File: src/rtl/uart_rx.sv
// uart_rx: 16x-oversampled UART receiver, 8N1 by default, 8E1 with UART_RX_PARITY_EN defined
module uart_rx #(
  parameter int CLK_FREQ = 50000000,
  parameter int BAUD = 9600,
  parameter int CLKS_PER_TICK = CLK_FREQ / (BAUD * 16)
) (
  input  logic       clk,
  input  logic       rst,
  input  logic       rx,
  output logic [7:0] rx_data,
  output logic       rx_valid,
  output logic       frame_err,
  output logic       parity_err,
  output logic       busy
);
  localparam int DW = CLKS_PER_TICK > 1 ? $clog2(CLKS_PER_TICK) : 1;
  typedef enum logic [2:0] {
    IDLE,
    START,
    DATA,
`ifdef UART_RX_PARITY_EN
    PARITY,
`endif
    STOP,
    BRK
  } state_t;
  state_t state_q, state_d;
  logic rx_m_q, rx_s_q;
  logic [DW-1:0] div_q, div_d;
  logic [3:0] os_q, os_d;
  logic [2:0] bit_q, bit_d;
  logic [7:0] sh_q, sh_d, data_q, data_d;
  logic valid_q, valid_d, ferr_q, ferr_d;
  logic tick;
`ifdef UART_RX_PARITY_EN
  logic perr_q, perr_d, mis_q, mis_d;
  assign parity_err = perr_q;
`else
  assign parity_err = 1'b0;
`endif
  assign tick = div_q == DW'(CLKS_PER_TICK - 1);
  assign rx_data = data_q;
  assign rx_valid = valid_q;
  assign frame_err = ferr_q;
  assign busy = state_q != IDLE;
  always_comb begin
    state_d = state_q;
    div_d = tick ? '0 : div_q + 1'b1;
    os_d = tick ? os_q + 1'b1 : os_q;
    bit_d = bit_q;
    sh_d = sh_q;
    data_d = data_q;
    valid_d = 1'b0;
    ferr_d = 1'b0;
`ifdef UART_RX_PARITY_EN
    perr_d = 1'b0;
    mis_d = mis_q;
`endif
    case (state_q)
      IDLE: begin
        div_d = '0;
        os_d = '0;
        bit_d = '0;
`ifdef UART_RX_PARITY_EN
        mis_d = 1'b0;
`endif
        state_d = rx_s_q ? IDLE : START;
      end
      START: if (tick && os_q == 4'd7) begin
        state_d = rx_s_q ? IDLE : DATA;
        os_d = '0;
      end
      DATA: if (tick && os_q == 4'd15) begin
        sh_d = {rx_s_q, sh_q[7:1]};
        bit_d = bit_q + 1'b1;
`ifdef UART_RX_PARITY_EN
        state_d = bit_q == 3'd7 ? PARITY : DATA;
`else
        state_d = bit_q == 3'd7 ? STOP : DATA;
`endif
      end
`ifdef UART_RX_PARITY_EN
      PARITY: if (tick && os_q == 4'd15) begin
        mis_d = ^{sh_q, rx_s_q};
        state_d = STOP;
      end
`endif
      STOP: if (tick && os_q == 4'd15) begin
        data_d = sh_q;
        state_d = rx_s_q ? IDLE : BRK;
        ferr_d = !rx_s_q;
`ifdef UART_RX_PARITY_EN
        valid_d = rx_s_q && !mis_q;
        perr_d = rx_s_q && mis_q;
`else
        valid_d = rx_s_q;
`endif
      end
      BRK: state_d = rx_s_q ? IDLE : BRK;
      default: state_d = IDLE;
    endcase
  end
  always_ff @(posedge clk) begin
    if (rst) begin
      state_q <= IDLE;
      rx_m_q <= 1'b1;
      rx_s_q <= 1'b1;
      div_q <= '0;
      os_q <= '0;
      bit_q <= '0;
      sh_q <= '0;
      data_q <= '0;
      valid_q <= 1'b0;
      ferr_q <= 1'b0;
`ifdef UART_RX_PARITY_EN
      perr_q <= 1'b0;
      mis_q <= 1'b0;
`endif
    end else begin
      state_q <= state_d;
      rx_m_q <= rx;
      rx_s_q <= rx_m_q;
      div_q <= div_d;
      os_q <= os_d;
      bit_q <= bit_d;
      sh_q <= sh_d;
      data_q <= data_d;
      valid_q <= valid_d;
      ferr_q <= ferr_d;
`ifdef UART_RX_PARITY_EN
      perr_q <= perr_d;
      mis_q <= mis_d;
`endif
    end
  end
endmodule

File: config.mk
export PLATFORM = asap7
export DESIGN_NAME = uart_rx
export DESIGN_NICKNAME = d
export VERILOG_FILES = /design/src/rtl/uart_rx.sv
export SDC_FILE = /design/constraint.sdc
export NUM_CORES = 1
export LEC_CHECK = 0
export BUFFER_PORTS_ARGS = -buffer_cell BUFx2_ASAP7_75t_R
export CAP_MARGIN = 20
export CORE_ASPECT_RATIO = 0.7
export CORE_UTILIZATION = 54
export CORNER = WC
export CTS_CLUSTER_DIAMETER = 5
export DETAILED_ROUTE_END_ITERATION = 8
export HOLD_SLACK_MARGIN = 3.0
export PLACE_DENSITY = 0.77
export SYNTH_ARGS = -nofsm -noshare
export SYNTH_HDL_FRONTEND = slang
export SYNTH_SLANG_ARGS = --single-unit
File: constraint.sdc
# times in ps, capacitances in fF
create_clock -name clk -period 450 [get_ports clk]
set_clock_uncertainty 15 [all_clocks]
set_input_delay 45 -clock clk [delete_from_list [all_inputs] [get_ports clk]]
set_output_delay 45 -clock clk [all_outputs]
set_load 0.5 [all_outputs]
# == After elaboration in Yosys (flattened, before gate mapping) ==
# Index checks and enable logic that the tools add are counted.
# op_classes
n_mux,13
add_sub_neg,3
bitwise,2
n_reduce_logical,12
n_eq_ne,11
# ops
operator,count
two-way mux 3 bit,5
one-hot mux 3 bit (5 select lines),1
adder 9 x 1 -> 9 bit (second input constant),1
== test 9 bit (second input constant),1
two-way mux 4 bit,2
one-hot mux 4 bit (2 select lines),1
== test 3 x 2 -> 1 bit (second input constant),2
== test 3 bit (second input constant),2
!= test 2 bit (second input constant),3
one-hot mux 3 bit (2 select lines),1
AND reduction 2 bit,3
OR reduction 3 bit,2
adder 4 x 1 -> 4 bit (second input constant),1
== test 4 x 3 -> 1 bit (second input constant),1
== test 4 bit (second input constant),1
adder 3 x 1 -> 3 bit (second input constant),1
== test 3 x 1 -> 1 bit (second input constant),1
zero test 3 bit,1
AND reduction 3 bit,1
nonzero test 3 bit,1
logical AND 1 bit,2
two-way mux 1 bit,2
two-way mux 2 bit,1
inverter 1 bit,2
other kinds (2),2
# word_totals
inputBits,3
register_bits,39
output_inout_bits,12
elab_cells,51

# == Depth between registers and ports, before layout ==
# Gate-level depths: netlist of run 1.
# depth
depth_word,4
ltp_mapped,8

# == Worst setup path before layout of run 1 ==
# Ideal clock, no wire load.
# synth_path
kind,reg2reg
from,reg os_q[0]
to,"reg data_q[3], in the netlist rx_data[3]"
setup_ps,26.8
slack_ps,-4.1
period_less_slack_ps,454.1
stages_incl_launch_ff,9
arrival_time_ps,412.2
required_ps,408.2
cell_sequence,DFFHQNx1 OR4x1 OR3x1 OR3x1 BUFx6f BUFx12f NAND2x1 OA211x2 BUFx6f
# synth_between
elab_chain_len,3
# synth_rtl
element,line_no,source
from (decl),30,"logic [3:0] os_q, os_d;"
from (signal assigned),124,os_q <= os_d;
== test 4 bit,88,STOP: if (tick && os_q == 4'd15) begin
logical AND 1 bit,88,
AND reduction 2 bit (no line),--,
to (signal assigned),127,data_q <= data_d;
to (decl),32,"logic [7:0] sh_q, sh_d, data_q, data_d;"
# No other way between the ends.
# A chain may end at the register's enable or synchronous reset.

# == Worst setup path after layout of run 1 ==
# layout_path
from,reg div_q[3]
to,reg os_q[1]
# layout_between
elab_chain_len,4
word_cells_on_any_way,5
# layout_rtl
element,line_no,source
from (decl),29,"logic [DW-1:0] div_q, div_d;"
from (signal assigned),123,div_q <= div_d;
== test 9 bit *,41,assign tick = div_q == DW'(CLKS_PER_TICK - 1);
two-way mux 4 bit or logical AND 1 bit (tied branches),"49, 69",
two-way mux 4 bit,69,START: if (tick && os_q == 4'd7) begin
one-hot mux 4 bit (2 select lines) *,59,case (state_q)
# Mark *: on every way between the ends. The rest lies on a longest branch, timed or not.

==> summary.md, run 1 <==
| Metric | Value |
|---|---|
| CTS Buf Count | `5` |
| VDD IR max | `1620 uV` |
| Tightest Pin Transition | `103 ps` |
| Pwr dens | `4950 nW/um^2` |
| CP Cell Sequence | `NAND2x1, OR5x1, BUFx2, OR3x1, NAND2x1, AND3x1` |
| Yosys warns | `1` |
| Fill cells | `249` |
| Syn nets | `216` |
| F_max | `2.32 GHz` |
| Global-route wire length before repair | `618 um` |
| DRT Pass-1 Iters | `2` |
| Kind of critical path | `reg2reg` |
| Syn Inst Count | `213` |
| Clk root buf | `BUFx2` |
| P_leak | `385 nW` |
| Post-synthesis cell type count | `29` |
| Most used cell, CP | `NAND2x1` |
| Total GRT Usage | `5.81%` |
| GRT overflow | `0` |
| Vias in the first global route | `1487` |
| Core ar. | `47.8 um^2` |
| Flops & latches, synth | `39` |
| Outcome | `complete, no violations` |
| Via density | `6.04` |
| Post-Route WL | `362 um` |
| Most frequent cells in the layout | `DFFHQNx1, BUFx2, INVx1` |
| Fin crit period | `431 ps` |
| Hold buffer count at cts | `4` |
| Max_cap viols | `0` |
| Crit start category | `register` |
| Layout Area Growth over Synthesis | `5.28%` |
| Clock transition at path regs | `59 ps` |
| DRT iter0 DRCs | `18` |
| I/O Pins | `15` |
| Vias | `1618` |
| Antenna viol nets, final | `0` |
| Depth of the CTS H-tree | `2` |
| CP Max Fanout | `8` |
| Die area | `83.5 um^2` |
| Die Width | `10.5 um` |
| Final period utilization | `95.9%` |
| Die Span Y | `7.95 um` |
| Placed Instances | `256` |
| Antenna Cells | `0` |
| PostCTS Resize Cnt | `0` |
| R2R setup slack | `19 ps` |
| Worst skew pair latency | `80 ps` |
| CTS tree | `built` |
| Hold Violations, Final | `0` |
| Worst Path Required | `492 ps` |
| Crit path max-delay cell type | `OR5x1` |
| Worst endpoint data arrival time | `473 ps` |
| Initial core utilization | `57.2%` |
| Clock tree sinks | `39` |
| Routed WL per cell | `1.35 um` |
| Cell Rows | `21` |
| Setup Viol. Count Final | `0` |
| Hold Crit Class | `in2reg` |
| Commonest non-fill, non-tap cell in the layout | `DFFHQNx1` |
| IO buf count | `13` |
| Post-layout utilization of the core | `60.2%` |
| Synth Area per Inst | `0.128 um^2` |
| Slowest stage delay, CP | `108 ps` |
| Sequential Area | `11.4 um^2` |
| RSZ-0062 raised after global routing | `no` |
| Layout Nets | `228` |
| Clk buf depth | `2` |
| DP Wirelength | `272 um` |
| Setup Buffers After CTS | `0` |
| Area of the multi-input gates | `11.6 um^2` |
| Seq/Total Area, Yosys | `41.6%` |
| Share of layout cells above drive strength 1 | `34.1%` |
| Routability Congestion | `0.507` |
| Finished Layout Cells | `268` |
| Synth Cell Area | `27.3 um^2` |
| Slew Limit Headroom | `67.8%` |
| Final slew viol count | `0` |
| Setup crit end kind | `register` |
| DRC errors left | `0` |
| Pin count of the biggest net entering global routing | `18` |
## cell usage after synthesis
cell type	instances	area [um^2]
OA211x2	18	2.10
BUFx12f	1	0.262
AOI21x1	3	0.350
OR2x4	1	0.117
AO32x1	2	0.233
OA21x2	5	0.510
BUFx2	7	0.510
NAND2x1	28	2.45
AO21x1	2	0.175
OR3x1	14	1.22
OR2x2	4	0.350
INVx1	31	1.36
BUFx6f	10	1.46
AO221x1	1	0.146
NOR3x1	1	0.160
AOI211x1	1	0.175
OAI21x1	2	0.233
TIELOx1	1	0.0437
OR4x1	5	0.510
AND2x2	5	0.437
DFFHQNx1	39	11.4
AND4x2	1	0.117
OR5x1	1	0.117
XOR2x2	3	0.481
OR5x2	1	0.131
NOR2x1	5	0.437
BUFx3	7	0.612
AND3x1	13	1.14
BUFx5	1	0.117
## worst max-delay path, delay by kind of cell, from the launching register on
family / cells / cell delay, ps
flip-flops: 1 / 103
AND/OR/NAND/NOR: 5 / 236
buffers and inverters: 1 / 56
## routing by layer
metal / wire length, um / track usage, %
M2: 175 / 14.2
M3: 149 / 9.80
M4: 28 / 2.41
M5: 8 / 2.27
M6: 0 / 0
M7: 0 / 0
## registers in the layout, indices dropped and copies added (netlist names), 3 cells and up
| register | flops |
|---|---|
| rx_data | 8 |
| os_q | 4 |
| state_q | 3 |
| sh_q | 8 |
| bit_q | 3 |
| div_q | 9 |
## final timing paths
path | cells after the start | startpoint | endpoint
worst min-delay path | 4 | rst | state_q[0]
worst min register to register | 1 | rx_m_q | rx_s_q
worst max-delay path | 6 | div_q[3] | os_q[1]
worst max register to register | 6 | div_q[3] | os_q[1]
## layout make-up
class                           instances  area share, %
Sequential cell                        39           39.5
Clock inverter                          1          0.253
Tie cell                                1          0.152
Inverter                               31           4.71
Multi-Input combinational cell        116           40.3
Timing Repair Buffer                   31           8.41
Clock buffer                            7           2.38
Tap cell                               42           4.26
## power by group
part | internal (mW) | total, mW | leakage (nW) | switching [mW]
Sequential | 0.0818 | 0.0834 | 99.5 | 0.00145
Combinational | 0.00641 | 0.0132 | 273 | 0.00654
Clock | 0.0201 | 0.0459 | 11.9 | 0.0258
Total | 0.108 | 0.142 | 385 | 0.0338
## per-stage QoR
stage | hold WS, ps | total power [mW] | instance area [um^2] | TNS [ps] | setup slack [ps]
2_1_floorplan | 46.4 | 0.0972 | 27.3 | -4.08 | -4.08
3_3_place_gp | 52.7 | 0.0996 | 27.7 | 0 | 29.0
3_5_place_dp | 53.0 | 0.0997 | 27.7 | 0 | 25.1
4_1_cts | 11.1 | 0.143 | 28.8 | 0 | 17.6
5_1_grt | 9.93 | 0.147 | 28.8 | 0 | 9.32
6_report | 12.0 | 0.142 | 28.8 | 0 | 18.6
## logic make-up (layout without fill, tap and decap cells)
| logic type | after synthesis | count (layout) | synth area share, % |
|---|---|---|---|
| compound gates | 34 | 34 | 14.4 |
| xor+xnor | 3 | 3 | 1.76 |
| buf+inv | 57 | 70 | 15.8 |
| flops | 39 | 39 | 41.6 |
| other cells | 1 | 1 | 0.160 |
| simple gates | 79 | 79 | 26.3 |
(Power assumes the default switching activity.)
==> run 2, diff against run 1 <==
Settings changed: SETUP_SLACK_MARGIN set to 40.0.
==> run 2 against run 1 <==
  * Critical path depth is the same
  * Total power grew 1.2%
  * Die area is the same
  * Sequential share of layout area shrank 1.8 points
  * Count of clock-buffer cells in the layout is the same
  * Cell area grew 4.8%
  * Clock power is essentially flat
  * Wire length grew 11%
  * Core utilization grew 2.9 points
  * Worst setup slack gained 18 ps
  * Global-route usage grew 0.33 points
  * Cell count grew 6.7%
==> summary.md, run 2 (synthesis results as in run 1) <==
| Metric | Value |
|---|---|
| I/O Pins | `15 (unchanged)` |
| Global-route wire length before repair | `660 um (was 618 um)` |
| R2R cell count | `6 (unchanged)` |
| VDD IR max | `1520 uV (was 1620 uV)` |
| GRT overflow | `0 (unchanged)` |
| Antenna viol nets, final | `0 (unchanged)` |
| Layout Nets | `246 (was 228)` |
| Tightest Pin Transition | `168 ps (was 103 ps)` |
| Fill cells | `254 (was 249)` |
| Fin area | `30.1 um^2 (was 28.8 um^2)` |
| Worst endpoint data arrival time | `456 ps (was 473 ps)` |
| Routability Congestion | `0.513 (was 0.507)` |
| Routed WL per cell | `1.41 um (was 1.35 um)` |
| Placement Cell Area | `27.8 um^2 (was 27.7 um^2)` |
| Fin crit period | `413 ps (was 431 ps)` |
| Critical path startpoint | `os_q[2] (was div_q[3])` |
| Crit start category | `register (unchanged)` |
| Most frequent cells in the layout | `BUFx2, DFFHQNx1, INVx1 (was DFFHQNx1, BUFx2, INVx1)` |
| DRT iter0 DRCs | `43 (was 18)` |
| Vias | `1734 (was 1618)` |
| Kind of critical path | `reg2reg (unchanged)` |
| Via density | `6.06 (was 6.04)` |
| Clock transition at path regs | `57 ps (was 59 ps)` |
| DRC errors left | `0 (unchanged)` |
| DP Wirelength | `281 um (was 272 um)` |
| Cell Rows | `21 (unchanged)` |
| Clock tree sinks | `39 (unchanged)` |
| CP Max Fanout | `17 (was 8)` |
| Worst Path Required | `493 ps (was 492 ps)` |
| Layout Area Growth over Synthesis | `10.3% (was 5.28%)` |
| Die area | `83.5 um^2 (unchanged)` |
| Post-layout utilization of the core | `63.1% (was 60.2%)` |
| Die Span Y | `7.95 um (unchanged)` |
| Die Width | `10.5 um (unchanged)` |
| Post-Route WL | `403 um (was 362 um)` |
| Initial core utilization | `57.2% (unchanged)` |
| Finished Layout Cells | `286 (was 268)` |
| Hold Crit Class | `in2reg (unchanged)` |
| Placed Instances | `258 (was 256)` |
| Largest register by flop count | `div_q (unchanged)` |
| Depth of the CTS H-tree | `2 (unchanged)` |
| Worst setup path end | `rx_data[4] (was os_q[1])` |
| Commonest non-fill, non-tap cell in the layout | `BUFx2 (was DFFHQNx1)` |
| DRT Pass-1 Iters | `2 (unchanged)` |
| Antenna Cells | `0 (unchanged)` |
| FF-to-FF End | `rx_data[4] (was os_q[1])` |
| Total GRT Usage | `6.14% (was 5.81%)` |
| Slew Limit Headroom | `47.5% (was 67.8%)` |
| Vias in the first global route | `1530 (was 1487)` |
| Clk root buf | `BUFx2 (unchanged)` |
| Hold Violations, Final | `0 (unchanged)` |
| Pwr dens | `4780 nW/um^2 (was 4950 nW/um^2)` |
| RSZ-0062 raised after global routing | `yes (was no)` |
| Clk buf depth | `2 (unchanged)` |
| CTS tree | `built (unchanged)` |
| Core ar. | `47.8 um^2 (unchanged)` |
| Max reg flops | `9 (unchanged)` |
| Reg-to-reg critical path startpoint | `os_q[2] (was div_q[3])` |
| Final period utilization | `91.8% (was 95.9%)` |
| Share of layout cells above drive strength 1 | `38.9% (was 34.1%)` |
| Outcome | `complete, no violations (unchanged)` |
| R2R setup slack | `37 ps (was 19 ps)` |
| Worst skew pair latency | `79 ps (was 80 ps)` |
| Setup crit end kind | `register (unchanged)` |
| Setup Viol. Count Final | `0 (unchanged)` |
| IO buf count | `13 (unchanged)` |
| Final slew viol count | `0 (unchanged)` |
| F_max | `2.42 GHz (was 2.32 GHz)` |
| CTS Buf Count | `5 (unchanged)` |
| Max_cap viols | `0 (unchanged)` |
| Pin count of the biggest net entering global routing | `20 (was 18)` |
| P_leak | `411 nW (was 385 nW)` |
[run 2: final cells by class]
class | count | area [um^2] | area share (%)
clock buffer | 7 | 0.685 | 2.27
sequential | 39 | 11.4 | 37.7
tie | 1 | 0.0437 | 0.145
multi-input combinational | 117 | 11.7 | 38.9
inverter | 31 | 1.36 | 4.50
timing repair buffer | 48 | 3.66 | 12.1
clock inverter | 1 | 0.0729 | 0.242
tap | 42 | 1.22 | 4.06
[run 2: routing by layer]
layer | GRT usage (%) | vias to the layer above | wire (um)
M5 | 1.51 | 0 | 5
M3 | 10.5 | 61 | 178
M1 | - | 748 | -
M6 | 0 | 0 | 0
M2 | 15.6 | 914 | 188
M4 | 2.46 | 11 | 30
M7 | 0 | - | 0
[run 2: critical path, stage by stage (launching register included)]
cell,delay (ps)
DFFHQNx1,90
OR4x1,69
OR3x1,64
OR3x1,54
BUFx6f,39
NAND2x1,20
OA211x2,41
[run 2: where the power goes]
part	internal (mW)	leakage [nW]	switching, mW	total (mW)
clock network	0.0201	11.9	0.0260	0.0461
logic	0.00728	299	0.00753	0.0151
registers	0.0818	99.5	0.00102	0.0829
total	0.109	411	0.0346	0.144
[run 2: worst min path at each step]
stage | slack [ps] | to | start | cells after the start
after floorplan | 46 | rx_m_q | rx | 1
after global placement | 53 | rx_s_q | rx_m_q | 1
after detailed placement | 53 | rx_s_q | rx_m_q | 1
after CTS | 11 | rx_valid | rst | 4
after global routing | 10 | rx_valid | rst | 4
final | 11 | rx_valid | rst | 4
[run 2: repair_timing]
item	CTS	global route
gates resized for setup	2	1
hold buffers	4	0
setup buffers	8	7
endpoints found under the setup margin	22	23
gates cloned	1	0
pin swaps	5	4
endpoints found under the hold margin	5	0
[run 2: metrics by stage]
step	setup TNS [ps]	power [mW]	setup WS [ps]	hold slack, ps
floorplan	-3.89	0.0972	-3.89	46.4
global placement	0	0.0996	20.1	52.9
detailed placement	0	0.0997	13.5	52.8
CTS	0	0.143	37.0	11.1
global route	0	0.147	25.5	9.90
finish	0	0.144	36.8	11.1
==> run 3, diff against run 2 <==
Settings changed: PLACE_DENSITY 0.77 to 0.87.
==> run 3 against run 2 <==
  * Cell count down 2.1%
  * Combinational power about the same
  * Maximum frequency down 1.3%
  * Global-route usage up 0.11 points
  * Wire length down 1.2%
  * Worst hold slack better by 3.2 ps
  * Count of clock-buffer cells in the layout up 1
==> summary.md, run 3 (synthesis results as in run 1) <==
| Metric | Value |
|---|---|
| Antenna Cells | `0 (unchanged)` |
| Antenna viol nets, final | `0 (unchanged)` |
| Die Span Y | `7.95 um (unchanged)` |
| DP Wirelength | `283 um (was 281 um)` |
| Initial core utilization | `57.2% (unchanged)` |
| Kind of critical path | `reg2reg (unchanged)` |
| Critical path startpoint | `os_q[3] (was os_q[2])` |
| Share of layout cells above drive strength 1 | `38.7% (was 38.9%)` |
| Layout Nets | `240 (was 246)` |
| Routed WL per cell | `1.42 um (was 1.41 um)` |
| Die area | `83.5 um^2 (unchanged)` |
| Clock tree sinks | `39 (unchanged)` |
| CP Cell Sequence | `OR4x1, OR3x1, OR3x1, BUFx6f, NAND2x1, OA211x2 (unchanged)` |
| Max reg flops | `9 (unchanged)` |
| DRC errors left | `0 (unchanged)` |
| R2R setup slack | `31 ps (was 37 ps)` |
| CP Max Fanout | `17 (unchanged)` |
| Max_cap viols | `0 (unchanged)` |
| M4 routed WL | `46 um (was 30 um)` |
| Depth of the CTS H-tree | `2 (unchanged)` |
| Tightest Pin Transition | `177 ps (was 168 ps)` |
| Slowest stage delay, CP | `95 ps (was 90 ps)` |
| Fin crit period | `419 ps (was 413 ps)` |
| Most used cell, CP | `OR3x1 (unchanged)` |
| Worst setup path end | `rx_data[6] (was rx_data[4])` |
| CTS tree | `built (unchanged)` |
| Top routing layer used | `M5 (unchanged)` |
| Setup crit end kind | `register (unchanged)` |
| Via density | `6.26 (was 6.06)` |
| Core ar. | `47.8 um^2 (unchanged)` |
| Routability Congestion | `0.506 (was 0.513)` |
| DRT Pass-1 Iters | `2 (unchanged)` |
| Placed Instances | `260 (was 258)` |
| Vias in the first global route | `1566 (was 1530)` |
| Hold Violations, Final | `0 (unchanged)` |
| I/O Pins | `15 (unchanged)` |
| Final slew viol count | `0 (unchanged)` |
| Sequential Area | `11.4 um^2 (unchanged)` |
| Clock transition at path regs | `53 ps (was 57 ps)` |
| VDD IR max | `1460 uV (was 1520 uV)` |
| Post-route M2 wirelength | `169 um (was 188 um)` |
| Worst skew pair latency | `80 ps (was 79 ps)` |
| DRT iter0 DRCs | `31 (was 43)` |
| P_leak | `404 nW (was 411 nW)` |
| M3 WL | `174 um (was 178 um)` |
| Global-route wire length before repair | `666 um (was 660 um)` |
| IO buf count | `13 (unchanged)` |
| FF-to-FF End | `rx_data[6] (was rx_data[4])` |
| Fin area | `29.8 um^2 (was 30.1 um^2)` |
| Post-route total power | `0.140 mW (was 0.144 mW)` |
| R2R cell count | `6 (unchanged)` |
| Worst Path Required | `492 ps (was 493 ps)` |
| Fill cells | `235 (was 254)` |
| Largest register by flop count | `div_q (unchanged)` |
| Reg-to-reg critical path startpoint | `os_q[3] (was os_q[2])` |
| Post-Route WL | `398 um (was 403 um)` |
| Worst endpoint data arrival time | `461 ps (was 456 ps)` |
| CTS Buf Count | `5 (unchanged)` |
| Pwr dens | `4700 nW/um^2 (was 4780 nW/um^2)` |
| Clk buf depth | `2 (unchanged)` |
| Finished Layout Cells | `280 (was 286)` |
| Die Width | `10.5 um (unchanged)` |
| F_max | `2.39 GHz (was 2.42 GHz)` |
| Crit start category | `register (unchanged)` |
| Cell Rows | `21 (unchanged)` |
| Most frequent cells in the layout | `BUFx2, DFFHQNx1, INVx1 (unchanged)` |
| Area of the multi-input gates | `11.8 um^2 (was 11.7 um^2)` |
| Slew Limit Headroom | `44.8% (was 47.5%)` |
| Placement Cell Area | `27.9 um^2 (was 27.8 um^2)` |
| Final period utilization | `93.1% (was 91.8%)` |
| Layout Area Growth over Synthesis | `8.96% (was 10.3%)` |
| Outcome | `complete, no violations (unchanged)` |
| Commonest non-fill, non-tap cell in the layout | `BUFx2 (unchanged)` |
| Crit path max-delay cell type | `DFFHQNx1 (unchanged)` |
| GRT overflow | `0 (unchanged)` |
| Vias | `1752 (was 1734)` |
| RSZ-0062 raised after global routing | `yes (unchanged)` |
| Total GRT Usage | `6.25% (was 6.14%)` |
| Clk root buf | `BUFx2 (unchanged)` |
| Setup Viol. Count Final | `0 (unchanged)` |
| Hold Crit Class | `in2reg (unchanged)` |
| Pin count of the biggest net entering global routing | `21 (was 20)` |
run 3: cell count changes in the layout (fill, tap and decap cells not counted), sizes merged:
cell | before | now
BUF | 55 | 51
INV | 32 | 31
OR5 | 3 | 2
run 3: worst min path at each step:
| stage | slack [ps] | startpoint | depth (start not counted) | to |
|---|---|---|---|---|
| 6_report | 14 | rst | 4 | rx_valid |
| 5_1_grt | 10 | rst | 4 | rx_valid |
| 4_1_cts | 3 | rx | 3 | rx_m_q |
| 3_5_place_dp | 54 | rx_m_q | 1 | rx_s_q |
| 3_3_place_gp | 53 | rx_m_q | 1 | rx_s_q |
| 2_1_floorplan | 46 | rx | 1 | rx_m_q |
run 3: worst max-delay path: cells and delay by family, from the launching register on:
family | cells | cell delay (ps)
buffers and inverters | 1 | 39
AO/OA/AOI/OAI | 1 | 41
AND/OR/NAND/NOR | 4 | 201
flip-flops | 1 | 95
run 3: repair_timing:
item,CTS,global route
hold buffers,3,1
pin swaps,6,2
gates resized for setup,5,2
setup buffers,3,5
hold endpoints to repair,5,1
gates cloned,0,0
setup endpoints to repair,23,26
run 3: cell type report:
type | count | area share, %
repair buffers | 43 | 11.2
multi-input cells | 116 | 39.6
clock buffers | 8 | 2.25
inverters | 31 | 4.55
flip-flops and latches | 39 | 38.2
tie cells | 1 | 0.147
well taps | 42 | 4.11
run 3: through the flow:
stage	setup TNS, ps	worst slack, ps	utilization [%]	hold slack [ps]
6_report	0	31.2	62.3	14.3
5_1_grt	0	20.6	62.3	10.0
4_1_cts	0	27.0	61.3	3.43
3_5_place_dp	0	34.2	58.5	54.2
3_3_place_gp	0	36.9	58.5	52.8
2_1_floorplan	-3.89	-3.89	-	46.4
run 3: per-layer routing:
layer  vias to the layer above  global-route usage (%)
M7                           -                       0
M6                           0                       0
M5                           0                    2.05
M4                          12                    3.09
M3                          97                    10.4
M2                         911                    15.2
M1                         732                       -
run 3: report_power, final:
part	internal, mW	switching, mW
clock network	0.0168	0.0251
logic	0.00723	0.00727
registers	0.0818	0.00120
total	0.106	0.0336
